[config.mk]
export PLATFORM = ihp-sg13g2
export DESIGN_NAME = seven_segment_monitor_flat
export DESIGN_NICKNAME = d
export VERILOG_FILES = /design/src/rtl/seven_segment_monitor_if.sv /design/src/rtl/seven_segment_monitor.sv /design/src/flat_wrapper.sv
export SDC_FILE = /design/constraint.sdc
export NUM_CORES = 1
export LEC_CHECK = 0
export BUFFER_PORTS_ARGS = -buffer_cell sg13g2_buf_1
export CAP_MARGIN = 20
export CORE_MARGIN = 20
export CORE_UTILIZATION = 59
export DETAILED_ROUTE_END_ITERATION = 16
export PLACE_DENSITY = 0.85
export SYNTH_ARGS = -nofsm -noshare
export SYNTH_HDL_FRONTEND = slang
export SYNTH_SLANG_ARGS = --single-unit
[constraint.sdc]
create_clock -name clk -period 1.6 [get_ports clk]
set_input_delay 0.24 -clock clk [delete_from_list [all_inputs] [get_ports clk]]
set_output_delay 0.24 -clock clk [all_outputs]
set_load 0.02 [all_outputs]
[src/rtl/seven_segment_monitor_if.sv]
// Bundle of the 7-segment read-back signals: the observed segment bus and
// error clear going in, the decoded digit, period measurement and sticky
// error flags coming back out.
interface seven_segment_monitor_if #(
  parameter int PERIOD_W = 24
);
  logic [6:0]          seg_in;
  logic                clear_errors;
  logic [3:0]          digit_out;
  logic                digit_valid;
  logic [PERIOD_W-1:0] period_out;
  logic                period_valid;
  logic                seq_error;
  logic                invalid_error;

  // Side that drives the segment bus and watches the results
  modport master (
    output seg_in, clear_errors,
    input  digit_out, digit_valid, period_out, period_valid,
           seq_error, invalid_error
  );

  // The monitor itself
  modport slave (
    input  seg_in, clear_errors,
    output digit_out, digit_valid, period_out, period_valid,
           seq_error, invalid_error
  );
endinterface

[src/rtl/seven_segment_monitor.sv]
// Seven-segment read-back monitor: turns a segment drive bus back into a BCD
// digit after a stability filter, flags illegal patterns and out-of-order
// counting, and measures the clock distance between successive digits.
module seven_segment_monitor #(
  parameter int STABLE_CYCLES = 4,
  parameter int PERIOD_W      = 24
) (
  input logic                   clk,
  input logic                   reset,
  seven_segment_monitor_if.slave bus
);

  localparam int SCNT_W = (STABLE_CYCLES > 1) ? $clog2(STABLE_CYCLES) : 1;
  localparam logic [SCNT_W-1:0]   SCNT_MAX = SCNT_W'(STABLE_CYCLES - 1);
  localparam logic [PERIOD_W-1:0] PCNT_MAX = '1;
  localparam logic [PERIOD_W-1:0] PCNT_ONE = PERIOD_W'(1);

  logic [6:0]          seg_q;
  logic [6:0]          cand;
  logic [SCNT_W-1:0]   scnt;
  logic [6:0]          acc_pat;
  logic                acc_none;
  logic                prev_valid;
  logic [3:0]          prev_d;
  logic [PERIOD_W-1:0] pcnt;

  logic                accept;
  logic [3:0]          dec_digit;
  logic                dec_legal;
  logic [3:0]          expected_d;

  // A candidate is accepted once it has been stable long enough and differs
  // from what was last accepted, so a held pattern produces a single event.
  always_comb begin
    accept     = (seg_q == cand) && (scnt == SCNT_MAX) &&
                 (acc_none || (cand != acc_pat));
    expected_d = (prev_d == 4'd9) ? 4'd0 : prev_d + 4'd1;
  end

  // Segment pattern to digit lookup; anything outside the table is not a digit.
  always_comb begin
    dec_digit = 4'd0;
    dec_legal = 1'b1;
    case (cand)
      7'h3F:   dec_digit = 4'd0;
      7'h06:   dec_digit = 4'd1;
      7'h5B:   dec_digit = 4'd2;
      7'h4F:   dec_digit = 4'd3;
      7'h66:   dec_digit = 4'd4;
      7'h6D:   dec_digit = 4'd5;
      7'h7C:   dec_digit = 4'd6;
      7'h07:   dec_digit = 4'd7;
      7'h7F:   dec_digit = 4'd8;
      7'h67:   dec_digit = 4'd9;
      default: dec_legal = 1'b0;
    endcase
  end

  // Input sync register and glitch filter: any change restarts the stability count.
  always_ff @(posedge clk) begin
    if (!reset) begin
      seg_q <= '0;
      cand  <= '0;
      scnt  <= '0;
    end else begin
      seg_q <= bus.seg_in;
      if (seg_q != cand) begin
        cand <= seg_q;
        scnt <= '0;
      end else if (scnt < SCNT_MAX) begin
        scnt <= scnt + 1'b1;
      end
    end
  end

  // Accept-event handling: decode, sequence check, period capture and sticky errors.
  always_ff @(posedge clk) begin
    if (!reset) begin
      acc_pat           <= '0;
      acc_none          <= 1'b1;
      prev_valid        <= 1'b0;
      prev_d            <= '0;
      pcnt              <= '0;
      bus.digit_out     <= '0;
      bus.digit_valid   <= 1'b0;
      bus.period_out    <= '0;
      bus.period_valid  <= 1'b0;
      bus.seq_error     <= 1'b0;
      bus.invalid_error <= 1'b0;
    end else begin
      bus.period_valid <= 1'b0;
      if (pcnt != PCNT_MAX) begin
        pcnt <= pcnt + 1'b1;
      end
      if (bus.clear_errors) begin
        bus.seq_error     <= 1'b0;
        bus.invalid_error <= 1'b0;
      end
      if (accept) begin
        acc_none <= 1'b0;
        acc_pat  <= cand;
        if (dec_legal) begin
          bus.digit_out   <= dec_digit;
          bus.digit_valid <= 1'b1;
          pcnt            <= PCNT_ONE;
          if (prev_valid) begin
            bus.period_out   <= pcnt;
            bus.period_valid <= 1'b1;
            if (dec_digit != expected_d) begin
              bus.seq_error <= 1'b1;
            end
          end
          prev_valid <= 1'b1;
          prev_d     <= dec_digit;
        end else begin
          bus.digit_valid <= 1'b0;
          prev_valid      <= 1'b0;
          if (cand != 7'h00) begin
            bus.invalid_error <= 1'b1;
          end
        end
      end
    end
  end

endmodule

[src/flat_wrapper.sv]
// flat-port wrapper written by rule: the top's interface ports become plain ports
module seven_segment_monitor_flat 
#(
  parameter int STABLE_CYCLES = 4,
  parameter int PERIOD_W      = 24
)
  (clk, reset, bus_seg_in, bus_clear_errors, bus_digit_out, bus_digit_valid, bus_period_out, bus_period_valid, bus_seq_error, bus_invalid_error);
  seven_segment_monitor_if #(.PERIOD_W(PERIOD_W)) bus_i ();
  input logic clk;
  input logic reset;
  input wire logic [$bits(bus_i.seg_in)-1:0] bus_seg_in;
  input wire logic [$bits(bus_i.clear_errors)-1:0] bus_clear_errors;
  output wire logic [$bits(bus_i.digit_out)-1:0] bus_digit_out;
  output wire logic [$bits(bus_i.digit_valid)-1:0] bus_digit_valid;
  output wire logic [$bits(bus_i.period_out)-1:0] bus_period_out;
  output wire logic [$bits(bus_i.period_valid)-1:0] bus_period_valid;
  output wire logic [$bits(bus_i.seq_error)-1:0] bus_seq_error;
  output wire logic [$bits(bus_i.invalid_error)-1:0] bus_invalid_error;
  assign bus_i.seg_in = bus_seg_in;
  assign bus_i.clear_errors = bus_clear_errors;
  assign bus_digit_out = bus_i.digit_out;
  assign bus_digit_valid = bus_i.digit_valid;
  assign bus_period_out = bus_i.period_out;
  assign bus_period_valid = bus_i.period_valid;
  assign bus_seq_error = bus_i.seq_error;
  assign bus_invalid_error = bus_i.invalid_error;
  seven_segment_monitor #(.STABLE_CYCLES(STABLE_CYCLES), .PERIOD_W(PERIOD_W)) u_core (.clk(clk), .reset(reset), .bus(bus_i));
endmodule
[ihp-sg13g2_excerpts/config.mk]
# Some lines of ihp-sg13g2/config.mk
# The design's config.mk overrides what is set with ?=.
export DONT_USE_CELLS += \
sg13g2_lgcp_1 \
sg13g2_sighold \
sg13g2_slgcp_1 \
sg13g2_dfrbp_2
export CORE_MARGIN ?= 17.5
export PLACE_DENSITY ?= 0.65
export MIN_ROUTING_LAYER    ?= Metal2
export MAX_ROUTING_LAYER    ?= Metal5
[ihp-sg13g2_excerpts/tech.lef]
# Some lines of ihp-sg13g2/lef/sg13g2_tech.lef
LAYER Metal1
  TYPE ROUTING ;
  DIRECTION HORIZONTAL ;
  PITCH 0.42 ;
  WIDTH 0.16 ;
END Metal1
LAYER Metal2
  TYPE ROUTING ;
  DIRECTION VERTICAL ;
  PITCH 0.48 ;
  WIDTH 0.20 ;
END Metal2
LAYER Metal3
  TYPE ROUTING ;
  DIRECTION HORIZONTAL ;
  PITCH 0.42 ;
  WIDTH 0.20 ;
END Metal3
LAYER Metal4
  TYPE ROUTING ;
  DIRECTION VERTICAL ;
  PITCH 0.48 ;
  WIDTH 0.20 ;
END Metal4
LAYER Metal5
  TYPE ROUTING ;
  DIRECTION HORIZONTAL ;
  PITCH 0.42 ;
  WIDTH 0.20 ;
END Metal5
# Some lines of ihp-sg13g2/lef/sg13g2_stdcell.lef
SITE CoreSite
  CLASS CORE ;
  SIZE 0.48 BY 3.78 ;
END CoreSite
[ihp-sg13g2_excerpts/setRC.tcl]
# Some lines of ihp-sg13g2/setRC.tcl
# kohm/um and pF/um, for estimates until the routed wires are extracted.
set_layer_rc -layer Metal2 -resistance 2.53519E-03 -capacitance 1.69121E-04
set_layer_rc -layer Metal3 -resistance 1.54329E-03 -capacitance 1.82832E-04
set_layer_rc -layer Metal4 -resistance 6.31424E-04 -capacitance 1.66454E-04
set_layer_rc -layer Metal5 -resistance 6.84051E-04 -capacitance 8.57431E-05
set_wire_rc -signal -resistance 2.07259E-03 -capacitance 1.73072E-04
set_wire_rc -clock -resistance 2.48603E-03 -capacitance 1.44812E-04
[ihp-sg13g2_excerpts/cells.lib]
/* Parts of the Liberty data used for synthesis and timing (excerpt, values as in the source).
   Cells: for some kinds of gate, the type with the most instances after synthesis (run 1). Some
   cells of the worst setup path after synthesis (run 1) are included. Some of that path's arcs have
   their delay table, with only the index points near the path's slews and loads. Of an arc's
   conditions, only those that set its delay on the path are kept. Further tables are examples, with
   their first few index points only. Everything else is left out. */
/* ihp-sg13g2/lib/sg13g2_stdcell_typ_1p20V_25C.lib */
library (sg13g2_stdcell_typ_1p20V_25C) {
  delay_model : table_lookup;
  capacitive_load_unit (1,pf);
  leakage_power_unit : "1pW";
  time_unit : "1ns";
  voltage_unit : "1V";
  nom_temperature : 25;
  nom_voltage : 1.2;
  operating_conditions (sg13g2_stdcell_typ_1p20V_25C) {
    process : 1;
    temperature : 25;
    voltage : 1.2;
  }
  power_lut_template (POWER_7x7ds1) {
    variable_1 : input_transition_time;
    variable_2 : total_output_net_capacitance;
  }
  lu_table_template (TIMING_DELAY_7x7ds1) {
    variable_1 : input_net_transition;
    variable_2 : total_output_net_capacitance;
  }
  power_lut_template (passive_POWER_7x1ds1) {
    variable_1 : input_transition_time;
  }
  cell (sg13g2_a21oi_1) {
    area : 9.072;
    cell_leakage_power : 114.477;
    pin (Y) {
      direction : "output";
      function : "!((A1*A2)+B1)";
    }
    pin (A1) {
      direction : "input";
      capacitance : 0.00301392;
    }
    pin (A2) {
      direction : "input";
      capacitance : 0.00304949;
    }
    pin (B1) {
      direction : "input";
      capacitance : 0.00287829;
    }
  }
  cell (sg13g2_and2_1) {
    area : 9.072;
    cell_leakage_power : 137.61;
    pin (X) {
      direction : "output";
      function : "(A*B)";
      internal_power () {
        related_pin : "B";
        rise_power (POWER_7x7ds1) {
          index_1 ("0.0186, 0.0966, 0.174");
          index_2 ("0.001, 0.0234, 0.039");
          values ( \
            "0.00794628, 0.00835555, 0.00835794", \
            "0.00769558, 0.00806195, 0.00815991", \
            "0.00764991, 0.00795531, 0.00799066" \
          );
        }
      }
    }
    pin (A) {
      direction : "input";
      capacitance : 0.00254256;
    }
    pin (B) {
      direction : "input";
      capacitance : 0.00253612;
    }
  }
  cell (sg13g2_dfrbpq_1) {
    area : 48.9888;
    cell_leakage_power : 510.516;
    pin (Q) {
      direction : "output";
      function : "IQ";
      timing () {
        related_pin : "CLK";
        timing_sense : non_unate;
        timing_type : rising_edge;
        cell_rise (TIMING_DELAY_7x7ds1) {
          index_1 ("0.0186, 0.0966, 0.174");
          index_2 ("0.001, 0.0234, 0.039");
          values ( \
            "0.156312, 0.221556, 0.264872", \
            "0.193883, 0.259702, 0.303134", \
            "0.219552, 0.28525, 0.328671" \
          );
        }
      }
    }
    pin (CLK) {
      direction : "input";
      capacitance : 0.00276968;
      internal_power () {
        rise_power (passive_POWER_7x1ds1) {
          index_1 ("0.0186, 0.0966");
          values ( \
            "0.0110468, 0.0106605" \
          );
        }
      }
    }
    pin (D) {
      direction : "input";
      capacitance : 0.00141962;
    }
    pin (RESET_B) {
      direction : "input";
      capacitance : 0.00508666;
    }
    ff (IQ,IQN) {
      clear : "RESET_B'";
      clocked_on : "CLK";
      next_state : "D";
    }
  }
  cell (sg13g2_mux2_1) {
    area : 18.144;
    pin (X) {
      direction : "output";
      function : "(!S*A0)+(S*A1)";
      timing () {
        related_pin : "S";
        timing_sense : negative_unate;
        timing_type : combinational;
        when : "(A0 * !A1)";
        cell_rise (TIMING_DELAY_7x7ds1) {
          index_1 ("0.0186, 0.0966, 0.174");
          index_2 ("0.001, 0.0234");
          values ( \
            "0.115562, 0.184804", \
            "0.148863, 0.218209", \
            "0.169573, 0.238893" \
          );
        }
      }
    }
    pin (A0) {
      direction : "input";
      capacitance : 0.00278055;
    }
    pin (A1) {
      direction : "input";
      capacitance : 0.00288461;
    }
    pin (S) {
      direction : "input";
      capacitance : 0.00505031;
    }
  }
  cell (sg13g2_nand4_1) {
    area : 10.8864;
    pin (Y) {
      direction : "output";
      function : "!(A*B*C*D)";
      timing () {
        related_pin : "B";
        timing_sense : negative_unate;
        timing_type : combinational;
        cell_fall (TIMING_DELAY_7x7ds1) {
          index_1 ("0.0186, 0.0966, 0.174");
          index_2 ("0.001, 0.0234");
          values ( \
            "0.0712232, 0.249198", \
            "0.0971045, 0.281225", \
            "0.115536, 0.311595" \
          );
        }
      }
    }
    pin (A) {
      direction : "input";
      capacitance : 0.00287103;
    }
    pin (B) {
      direction : "input";
      capacitance : 0.00301034;
    }
    pin (C) {
      direction : "input";
      capacitance : 0.00302907;
    }
    pin (D) {
      direction : "input";
      capacitance : 0.00299934;
    }
  }
  cell (sg13g2_nor2b_1) {
    area : 9.072;
    pin (Y) {
      direction : "output";
      function : "!(A+!B_N)";
      timing () {
        related_pin : "B_N";
        timing_sense : positive_unate;
        timing_type : combinational;
        cell_rise (TIMING_DELAY_7x7ds1) {
          index_1 ("0.0186, 0.0966");
          index_2 ("0.001, 0.0234");
          values ( \
            "0.0718906, 0.203199", \
            "0.105429, 0.236985" \
          );
        }
      }
    }
    pin (A) {
      direction : "input";
      capacitance : 0.00292348;
    }
    pin (B_N) {
      direction : "input";
      capacitance : 0.00226593;
    }
  }
  cell (sg13g2_nor3_2) {
    area : 16.3296;
    pin (Y) {
      direction : "output";
      function : "!(A+B+C)";
      timing () {
        related_pin : "B";
        timing_sense : negative_unate;
        timing_type : combinational;
        cell_rise (TIMING_DELAY_7x7ds1) {
          index_1 ("0.0966, 0.174, 0.3294");
          index_2 ("0.001, 0.0468");
          values ( \
            "0.0892436, 0.298488", \
            "0.103805, 0.324675", \
            "0.121817, 0.374676" \
          );
        }
      }
      timing () {
        related_pin : "C";
        timing_sense : negative_unate;
        timing_type : combinational;
        cell_rise (TIMING_DELAY_7x7ds1) {
          index_1 ("0.174, 0.3294");
          index_2 ("0.001, 0.0468, 0.078");
          values ( \
            "0.0837911, 0.313448, 0.451341", \
            "0.103388, 0.372808, 0.514885" \
          );
        }
      }
    }
    pin (A) {
      direction : "input";
      capacitance : 0.00575969;
    }
    pin (B) {
      direction : "input";
      capacitance : 0.0057518;
    }
    pin (C) {
      direction : "input";
      capacitance : 0.00557185;
    }
  }
}
==> Use of the excerpt's cells after synthesis (run 1) <==
{ "synth_cells_by_type": {"columns": ["cell_type", "count", "total_area_um2"], "rows": [
  ["dfrbpq_1", 80, 3919.1],
  ["and2_1", 42, 381.0],
  ["a21oi_1", 38, 344.7],
  ["mux2_1", 26, 471.7],
  ["nand4_1", 10, 108.9],
  ["nor2b_1", 8, 72.6],
  ["nor3_2", 2, 32.7],
  ["other types (27)", 181, 1933.9],
  ["all cells", 387, 7264.6]
]} }

==> Slew, load and delay along the worst setup path after synthesis (run 1) <==
No wires, ideal clock.
{ "synth_path_start": {"path_kind": "reg2reg", "launch_clock_arrival_ns": 0.0000} }
{ "synth_path_arcs": {"columns": ["cell_type", "pins", "edge_in_out", "in_slew_ns", "load_cap_pF", "arc_delay_ns", "t_out_ns"], "rows": [
  ["dfrbpq_1", "CLK->Q", "rise->rise", 0.0000, 0.0195, 0.2012, 0.2012],
  ["nand4_1", "B->Y", "rise->fall", 0.0883, 0.0088, 0.1584, 0.3596],
  ["nor3_2", "B->Y", "fall->rise", 0.1405, 0.0113, 0.1462, 0.5058],
  ["nand4_1", "D->Y", "rise->fall", 0.1214, 0.0193, 0.2641, 0.7699],
  ["nor3_2", "C->Y", "fall->rise", 0.2432, 0.0216, 0.2040, 0.9739],
  ["nand3_1", "C->Y", "rise->fall", 0.1955, 0.0050, 0.1305, 1.1044],
  ["mux2_1", "S->X", "fall->rise", 0.0797, 0.0023, 0.1457, 1.2501],
  ["nor2b_1", "B_N->Y", "rise->rise", 0.0323, 0.0014, 0.0802, 1.3303]
]} }
{ "synth_capture": {"arrival_ns": 1.3303, "required_ns": 1.4782, "path_slack_ns": 0.1479} }

==> metrics, run 1 <==
CP endpoint kind=flip-flop; Metal4 WL post-DR=388 um; relative slew slack=0.9230; fmax=0.6502 GHz; P_int=3.524 mW; RePlAce Congestion=0.4978; share of the synthesized area in the top cell type=0.5395; final hold vios=0; switch share=0.1410; WP data required=1.81 ns; Metal2 Wirelength=6694 um; Power Dens Cells=464.1 nW/um^2; ys flop type=dfrbpq_1; Final Max Slew Viols=0; worst-margin pin slew=0.1931 ns; Clock Latency Late Sink=0.33 ns; first-pass GRT wire length=19870 um; CP startpoint kind=flip-flop; Seq/Total Area, Yosys=0.5395; CTS root buf=buf_4; Pre-antenna DRT Iters=4; wire length on Metal3=5076 um; final HPWL from detailed placement=9319 um; Synth Area per Inst=18.77 sq um; Fin Clk Skew=0.003377 ns; GRT overflow=0; Vias/cell=5.501; worst-path maximum fanout=6; Port Buffers=41; pre-CTS WS=-0.1227 ns; Initial Util=0.6217; Seq cells post-synth=80; Clk pin slew, worst setup/hold paths=0.03 ns; DRT iter0 DRCs=213; arrival time of the worst setup path=1.75 ns; Fillers=502; Total GRT Usage=0.07777; ranking of synthesized cells by area=dfrbpq_1, mux2_1, and2_1, a21oi_1, xnor2_1; sw power=0.5786 mW; synth cell count leaders=dfrbpq_1, and2_1, a21oi_1, nand2_1, mux2_1; run status=finished, violations left; Area Growth Syn to Fin=21.70%; Tcrit/Tclk final=0.9613; critical path class=reg2reg; cell row count=28; DRT Wirelength=12160 um; TritonCTS clock tree=built; min Tclk post-route=1.538 ns; final setup vio count=0; Final Instance Area=8842 sq um; setup TNS=0 ns; routed len/inst=21.60 um; largest net degree at the start of global routing=17; post-route DRC violation count=0; Comb power frac=0.029; tap cells=0; clock sinks=80; placed cell area=8283 sq um; antenna-violating nets left=0; NumNets Final=575; max-fanout violation count=1; Max Cap Viol=0; violated checks=max-fanout violations; die area=22790 sq um; Cell Area, Synth=7265 sq um; RSZ-0062 raised after global routing=yes; Die Y=151.0 um; area of the core=11680 sq um; Netlist cell types=34; die width=151.0 um; CTS Buf Count=17; YS warnings=1; worst hold-check path type=in2reg; vias in the first global route=3197; Seq. cell area=3934 sq um; Lkg Pwr=227.0 nW; Vias=3097; H-tree depth=4; # diodes=0; Max VDD drop=8.850 mV; initial antenna violation count=0; worst setup margin=0.06199 ns; final core occ=0.7567; Gate Count Post-Synth=387; Seq pwr share=0.669; Clk pwr share=0.302; share of post-route cells with drive strength above 1=0.09059; clock tree buffer depth=2; IO Count=42; post-synth top area cell=dfrbpq_1; multi-input logic area=3026 sq um; most numerous cell in the Yosys netlist=dfrbpq_1
## path summary, 6_finish.rpt
| path | cells past startpoint | startpoint | end | slack, ns |
|---|---|---|---|---|
| hold / removal | 2 | bus_seg_in[1] | u_core.seg_q[1] | 0.05 |
| setup reg to reg | 7 | u_core.pcnt[1] | u_core.pcnt[14] | 0.06 |
| hold reg to reg | 1 | u_core.seg_q[1] | u_core.cand[1] | 0.28 |
| setup / recovery | 7 | u_core.pcnt[1] | u_core.pcnt[14] | 0.06 |
## per-layer routing
layer   track usage  share of wire  vias up
Metal5            0              0        -
Metal4     0.002261          0.032        0
Metal3       0.1184           0.42       63
Metal2       0.2002           0.55     1367
Metal1            -              -     1667
## power groups by stage
stage | sequential, mW | combinational, mW | clock, mW
2_1_floorplan | 2.76 | 0.0874 | 0
3_3_place_gp | 2.77 | 0.106 | 0
3_5_place_dp | 2.77 | 0.110 | 0
4_1_cts | 2.74 | 0.111 | 1.27
5_1_grt | 2.74 | 0.133 | 1.35
6_report | 2.74 | 0.119 | 1.24
## metrics by stage
| step | total power, mW | hold slack, ns | std cells |
|---|---|---|---|
| after global placement | 2.872 | 0.2685 | 534 |
| final | 4.103 | 0.05223 | 563 |
| after CTS | 4.119 | 0.03949 | 554 |
| after detailed placement | 2.878 | 0.2732 | 534 |
| after global routing | 4.223 | 0.02033 | 563 |
| after floorplan | 2.848 | 0.2647 | 466 |
## critical path, stage by stage, from the launching register on
cell,delay [ns]
dfrbpq_1,0.25
and4_1,0.20
and3_1,0.19
and4_2,0.23
and4_1,0.21
and3_1,0.17
xnor2_1,0.10
a21oi_1,0.07
## final cells by class
type                    instances  share of cell area
flip-flops and latches         80              0.4449
multi-input cells             273              0.3423
repair buffers                103             0.09666
tie cells                      80             0.06567
clock buffers                  17             0.04433
inverters                      10            0.006156
## placed cells by master, fill, tap and decap left out, types with 12 or more instances in the layout
cell      Yosys  layout
dfrbpq_1     80      72
xnor2_1      17      17
buf_1        10      85
buf_8         4      20
nand2_1      29      29
tiehi         1      80
and2_1       42      42
nor2_1       12      12
a21oi_1      38      38
mux2_1       26      26
xor2_1       17      17
nand3_1      16      16
## repair_timing
action / 4_1_cts / 5_1_grt
setup endpoints to repair: 23 / 59
hold buffers: 0 / 0
cloned: 0 / 0
pin swaps: 1 / 10
endpoints found under the hold margin: 0 / 0
gates resized for setup: 0 / 22
setup buffers: 3 / 9
## kinds of logic (layout without fill, tap and decap cells)
group,count (synthesis),count (layout),share of synthesized area
flops,80,80,0.5395
xor+xnor,34,34,0.06793
buf+inv,33,130,0.04546
compound gates,58,58,0.07689
mux,26,26,0.06494
simple gates,155,155,0.2043
other cells,1,80,0.0009990
## flip-flops by register name (all words and copies together), names as in the netlist
signal and cells:
u_core.cand 7, u_core.acc_pat 7, u_core.prev_valid 1, u_core.bus.period_valid 1, u_core.acc_none 1, u_core.bus.period_out 24
u_core.seg_q 7, u_core.prev_d 4, u_core.bus.invalid_error 1, u_core.pcnt 24, u_core.scnt 2, u_core.bus.seq_error 1
Note: power is estimated with default switching activity, not from simulation.
==> inputs of run 2 (changes only) <==
RECOVER_POWER = 100   (was default)
REMOVE_ABC_BUFFERS = 1   (was default)
==> run 2 against run 1 <==
Against the previous run:
- the flow still finishes with violations (max-fanout violations)
- setup slack worse by 0.014 ns
- hold slack hardly changed
- largest power group unchanged
- clock skew is 0.0012 ns higher
==> metrics, run 2 (synthesized netlist as in run 1, its figures left out) <==
run status=finished, violations left (unchanged); violated checks=max-fanout violations (unchanged); commonest non-fill, non-tap cell in the layout=buf_1 (unchanged); fmax=0.6445 GHz (was 0.6502 GHz); CP cell instances=xnor2_1 -> nand4_1 -> nor4_2 -> and4_1 -> buf_1 -> buf_1 -> nand2_1 -> a21oi_1 (was and4_1 -> and3_1 -> and4_2 -> and4_1 -> and3_1 -> xnor2_1 -> a21oi_1); final hold vios=0 (unchanged); Metal2 GRT Util=0.2025 (was 0.2002); Total GRT Usage=0.07491 (was 0.07777); die width=151.0 um (unchanged); worst-path maximum fanout=7 (was 6); placed cell area=8237 sq um (was 8283 sq um); routed len/inst=21.56 um (was 21.60 um); worst-margin pin slew=0.2108 ns (was 0.1931 ns); Pre-antenna DRT Iters=4 (unchanged); initial antenna violation count=0 (unchanged); IO Count=42 (unchanged); # diodes=0 (unchanged); cell row count=28 (unchanged); Worst path max stage delay=0.22 ns (was 0.25 ns); CP startpoint kind=flip-flop (unchanged); clock tree buffer depth=2 (unchanged); Tcrit/Tclk final=0.9697 (was 0.9613); Comb power frac=0.029 (about the same); max-fanout violation count=1 (unchanged); Slowest-stage cell, CP=dfrbpq_2 (was dfrbpq_1); die area=22790 sq um (unchanged); Area Growth Syn to Fin=20.13% (was 21.70%); first-pass GRT wire length=19190 um (was 19870 um); NumNets Final=568 (was 575); Metal4 Use GR=0 (was 0.002261); share of post-route cells with drive strength above 1=0.07914 (was 0.09059); reg2reg end=u_core.acc_pat[3] (was u_core.pcnt[14]); r2r setup slk=0.05 ns (was 0.06 ns); final HPWL from detailed placement=8883 um (was 9319 um); switch share=0.1406 (was 0.1410); Power Dens Cells=469.6 nW/um^2 (was 464.1 nW/um^2); Max VDD drop=3.509 mV (was 8.850 mV); Design Power=4.098 mW (was 4.103 mW); CTS Hold Buffers Added=0 (unchanged); antenna-violating nets left=0 (unchanged); Initial Util=0.6217 (unchanged); Lkg Pwr=230.0 nW (was 227.0 nW); GRT overflow=0 (unchanged); Max Cap Viol=0 (unchanged); largest net degree at the start of global routing=17 (unchanged); vias in the first global route=3170 (was 3197); Final Max Slew Viols=0 (unchanged); DRT Wirelength=11990 um (was 12160 um); Fin Clk Skew=0.004548 ns (was 0.003377 ns); Clock Latency Late Sink=0.33 ns (about the same); TritonCTS clock tree=built (unchanged); CTS root buf=buf_4 (unchanged); sw power=0.5763 mW (was 0.5786 mW); hold wc startpoint=bus_seg_in[3] (was bus_seg_in[1]); most used cell, CP=buf_1; Metal3 Use GR=0.1083 (was 0.1184); area of the core=11680 sq um (unchanged); tap cells=0 (unchanged); final setup vio count=0 (unchanged); min Tclk post-route=1.552 ns (was 1.538 ns); Seq pwr share=0.669 (about the same); busiest grt layer=Metal2 (unchanged); CP endpoint kind=flip-flop (unchanged); RSZ-0062 raised after global routing=yes (unchanged); Clk pwr share=0.302 (about the same); relative slew slack=0.9159 (was 0.9230); R2R depth=8 (was 7); arrival time of the worst setup path=1.75 ns (about the same); H-tree depth=4 (unchanged); CTS Buf Count=17 (unchanged); final core occ=0.7469 (was 0.7567); WHS Path Cells=2 (unchanged); post-route DRC violation count=0 (unchanged); Vias/cell=5.482 (was 5.501); top flop regs=u_core.bus.period_out: 24 flops, u_core.pcnt: 24 flops (unchanged); Reg2Reg Launch Point=u_core.cand[3] (was u_core.pcnt[1]); DRT iter0 DRCs=190 (was 213); critical path class=reg2reg (unchanged); P_int=3.522 mW (was 3.524 mW); clock sinks=80 (unchanged); Die Y=151.0 um (unchanged); RePlAce Congestion=0.4779 (was 0.4978); hold endpoint=u_core.seg_q[3] (was u_core.seg_q[1]); Final Instance Area=8727 sq um (was 8842 sq um); most frequent cells in the layout=buf_1, tiehi, dfrbpq_1 (unchanged); WP data required=1.80 ns (was 1.81 ns); Clk pin slew, worst setup/hold paths=0.03 ns (about the same); Port Buffers=41 (unchanged); worst hold-check path type=in2reg (unchanged); Vias=3048 (was 3097)
[run 2: changes by cell type in the layout (fill, tap and decap cells not counted), moves of 3 or more]
cell,before,now
dfrbpq_2,8,3
buf_1,85,82
dfrbpq_1,72,77
buf_8,20,16
[run 2: power by group through the flow]
stage | sequential, mW | combinational [mW] | clock [mW]
floorplan | 2.77 | 0.0636 | 0
global placement | 2.77 | 0.105 | 0
detailed placement | 2.77 | 0.109 | 0
CTS | 2.74 | 0.110 | 1.27
global route | 2.74 | 0.134 | 1.33
finish | 2.74 | 0.118 | 1.24
[run 2: worst max-delay path, delay by kind of cell (launching register included)]
kind | cells | cell delay (ns)
AO/OA/AOI/OAI | 1 | 0.11
XOR/XNOR | 1 | 0.13
AND/OR/NAND/NOR | 4 | 0.65
buffers and inverters | 2 | 0.32
flip-flops | 1 | 0.22
[run 2: worst max path at each step]
| stage | startpoint | endpoint | slack [ns] | cells past startpoint |
|---|---|---|---|---|
| 2_1_floorplan | u_core.cand[3] | u_core.bus.period_out[0] | -0.64 | 7 |
| 3_3_place_gp | u_core.cand[3] | u_core.bus.period_out[3] | 0.09 | 8 |
| 3_5_place_dp | u_core.cand[3] | u_core.bus.period_out[4] | 0.04 | 8 |
| 4_1_cts | u_core.cand[3] | u_core.bus.period_out[8] | 0.002 | 8 |
| 5_1_grt | u_core.seg_q[3] | u_core.acc_pat[3] | -0.08 | 8 |
| 6_report | u_core.cand[3] | u_core.acc_pat[3] | 0.05 | 8 |
[run 2: layout make-up]
class                      instances  area, sq um
clock buffer                      17        391.9
fill                             516         2957
inverter                          10        54.43
multi-input combinational        273         3032
sequential                        80         3925
tie                               80        580.6
timing repair buffer              96        743.9
[run 2: metrics by stage]
| stage | setup TNS [ns] | hold slack (ns) | std cells | setup slack, ns |
|---|---|---|---|---|
| finish | 0 | 0.05251 | 556 | 0.04845 |
| floorplan | -17.72 | 0.2646 | 443 | -0.6423 |
| global placement | 0 | 0.2724 | 533 | 0.08558 |
| CTS | 0 | 0.03572 | 550 | 0.001893 |
| detailed placement | 0 | 0.2742 | 533 | 0.04199 |
| global route | -0.7982 | 0.02576 | 556 | -0.07736 |
[run 2: metal layers]
metal / routed length, um / vias to the layer above
Metal1: - / 1658
Metal5: 0 / -
Metal3: 4588 / 66
Metal2: 7067 / 1324
Metal4: 334 / 0
[run 2: repair_timing]
action                     CTS  global route
setup buffers                0             6
setup endpoints to repair    0            48
gates resized for setup      0            15
==> inputs of run 3 (changes only) <==
RECOVER_POWER = default   (was 100)
==> run 3 against run 2 <==
Against the previous run:
- the run still ends with max-fanout violations unresolved
- fmax about the same
- final area up 0.10%
- clock power hardly changed
- critical path depth unchanged
- die area stayed put
- largest cell class unchanged
- via count up 0.23%
- register-to-register slack about the same
- wire length about the same
- setup slack is essentially flat
==> metrics, run 3 (synthesized netlist as in run 1, its figures left out) <==
Final Max Slew Viols=0 (unchanged); tap cells=0 (unchanged); share of post-route cells with drive strength above 1=0.08273 (was 0.07914); arrival time of the worst setup path=1.75 ns (about the same); Max Cap Viol=0 (unchanged); fmax=0.6444 GHz (was 0.6445 GHz); Final Instance Area=8736 sq um (was 8727 sq um); top flop regs=u_core.bus.period_out: 24 flops, u_core.pcnt: 24 flops (unchanged); most used cell, CP=buf_1 (unchanged); clock sinks=80 (unchanged); Max VDD drop=3.509 mV (about the same); die area=22790 sq um (unchanged); final hold vios=0 (unchanged); routed len/inst=21.57 um (was 21.56 um); first-pass GRT wire length=19190 um (unchanged); Die Y=151.0 um (unchanged); min Tclk post-route=1.552 ns (about the same); Area Growth Syn to Fin=20.25% (was 20.13%); TritonCTS clock tree=built (unchanged); sw power=0.5765 mW (was 0.5763 mW); max-fanout violation count=1 (unchanged); Port Buffers=41 (unchanged); Clk pwr share=0.302 (about the same); placed cell area=8237 sq um (unchanged); busiest grt layer=Metal2 (unchanged); Vias=3055 (was 3048); CTS Buf Count=17 (unchanged); most frequent cells in the layout=buf_1, tiehi, dfrbpq_1 (unchanged); Clk pin slew, worst setup/hold paths=0.03 ns (about the same); Pre-antenna DRT Iters=4 (unchanged); Initial Util=0.6217 (unchanged); Metal3 Use GR=0.1083 (unchanged); WP data required=1.80 ns (about the same); Fin Clk Skew=0.004565 ns (was 0.004548 ns); Metal2 GRT Util=0.2025 (unchanged); switch share=0.1407 (was 0.1406); Final Non-Filler Cells=556 (unchanged); CP endpoint kind=flip-flop (unchanged); Comb power frac=0.029 (about the same); CP cell instances=xnor2_1 -> nand4_1 -> nor4_2 -> and4_1 -> buf_1 -> buf_1 -> nand2_1 -> a21oi_1 (unchanged); worst-margin pin slew=0.2093 ns (was 0.2108 ns); Total GRT Usage=0.07491 (unchanged); P_int=3.521 mW (was 3.522 mW); area of the core=11680 sq um (unchanged); Power Dens Cells=469.1 nW/um^2 (was 469.6 nW/um^2); Tcrit/Tclk final=0.9700 (was 0.9697); final core occ=0.7477 (was 0.7469); H-tree depth=4 (unchanged); critical path class=reg2reg (unchanged); CP startpoint kind=flip-flop (unchanged); worst-path maximum fanout=7 (unchanged); die width=151.0 um (unchanged); violated checks=max-fanout violations (unchanged); post-route DRC violation count=0 (unchanged); Lkg Pwr=229.3 nW (was 230.0 nW); # diodes=0 (unchanged); Worst path max stage delay=0.22 ns (about the same); Vias/cell=5.495 (was 5.482); final HPWL from detailed placement=8883 um (unchanged); NumNets Final=568 (unchanged); Metal4 Use GR=0 (unchanged); largest net degree at the start of global routing=17 (unchanged); placed instance count=533 (unchanged); DRT iter0 DRCs=190 (unchanged); RSZ-0062 raised after global routing=yes (unchanged); run status=finished, violations left (unchanged); Seq pwr share=0.669 (about the same); Slowest-stage cell, CP=dfrbpq_2 (unchanged); DRT Wirelength=11990 um (about the same); initial antenna violation count=0 (unchanged); commonest non-fill, non-tap cell in the layout=buf_1 (unchanged); final setup vio count=0 (unchanged); worst hold-check path type=in2reg (unchanged); GRT overflow=0 (unchanged); Clock Latency Late Sink=0.33 ns (about the same); RePlAce Congestion=0.4779 (unchanged); relative slew slack=0.9165 (was 0.9159); IO Count=42 (unchanged); antenna-violating nets left=0 (unchanged); vias in the first global route=3170 (unchanged); clock tree buffer depth=2 (unchanged); Fillers=516 (unchanged); cell row count=28 (unchanged); CTS root buf=buf_4 (unchanged); CTS Hold Buffers Added=0 (unchanged)
-- run 3: cell types whose count changed in the layout (fill, tap and decap cells not counted) --
cell / delta
buf_1: -1
buf_2: +1
nor3_1: -1
nor3_2: +1
-- run 3: power groups by stage --
stage          clock, mW  sequential (mW)  combinational, mW
3_5_place_dp           0             2.77              0.109
2_1_floorplan          0             2.77             0.0636
6_report            1.24             2.74              0.118
3_3_place_gp           0             2.77              0.105
5_1_grt             1.33             2.74              0.134
4_1_cts             1.27             2.74              0.110
-- run 3: stage by stage --
step | TNS [ns] | hold slack [ns] | setup WS [ns] | total power, mW
finish | 0 | 0.05279 | 0.04806 | 4.098
detailed placement | 0 | 0.2742 | 0.04199 | 2.875
global route | -0.7983 | 0.02576 | -0.07736 | 4.207
floorplan | -17.72 | 0.2646 | -0.6423 | 2.832
global placement | 0 | 0.2724 | 0.08558 | 2.871
CTS | 0 | 0.03572 | 0.001893 | 4.114
-- run 3: worst paths after layout --
kind / depth (start not counted) / end / startpoint / slack (ns)
max: 8 / u_core.acc_pat[3] / u_core.cand[3] / 0.05
min: 2 / u_core.seg_q[3] / bus_seg_in[3] / 0.05
max reg2reg: 8 / u_core.acc_pat[3] / u_core.cand[3] / 0.05
min reg2reg: 1 / u_core.cand[0] / u_core.seg_q[0] / 0.28
-- run 3: critical path: cells and delay by family (launching register included) --
family	cells	cell delay (ns)
compound gates	1	0.11
xor+xnor	1	0.13
buf+inv	2	0.32
flops	1	0.22
simple gates	4	0.65
-- run 3: cell type report --
cell class,count,area [sq um],area share
flip-flops and latches,80,3925,0.4492
multi-input cells,273,3039,0.3479
repair buffers,96,745.7,0.08536
tie cells,80,580.6,0.06646
clock buffers,17,391.9,0.04486
inverters,10,54.43,0.006231
-- run 3: repair_timing --
action | CTS | global route
gates resized for setup | 0 | 15
setup buffers | 0 | 6
setup endpoints to repair | 0 | 48
-- run 3: layer usage --
metal	vias to the layer above	routed length (um)
Metal5	-	0
Metal4	0	392
Metal3	78	4608
Metal2	1318	6990
Metal1	1659	-
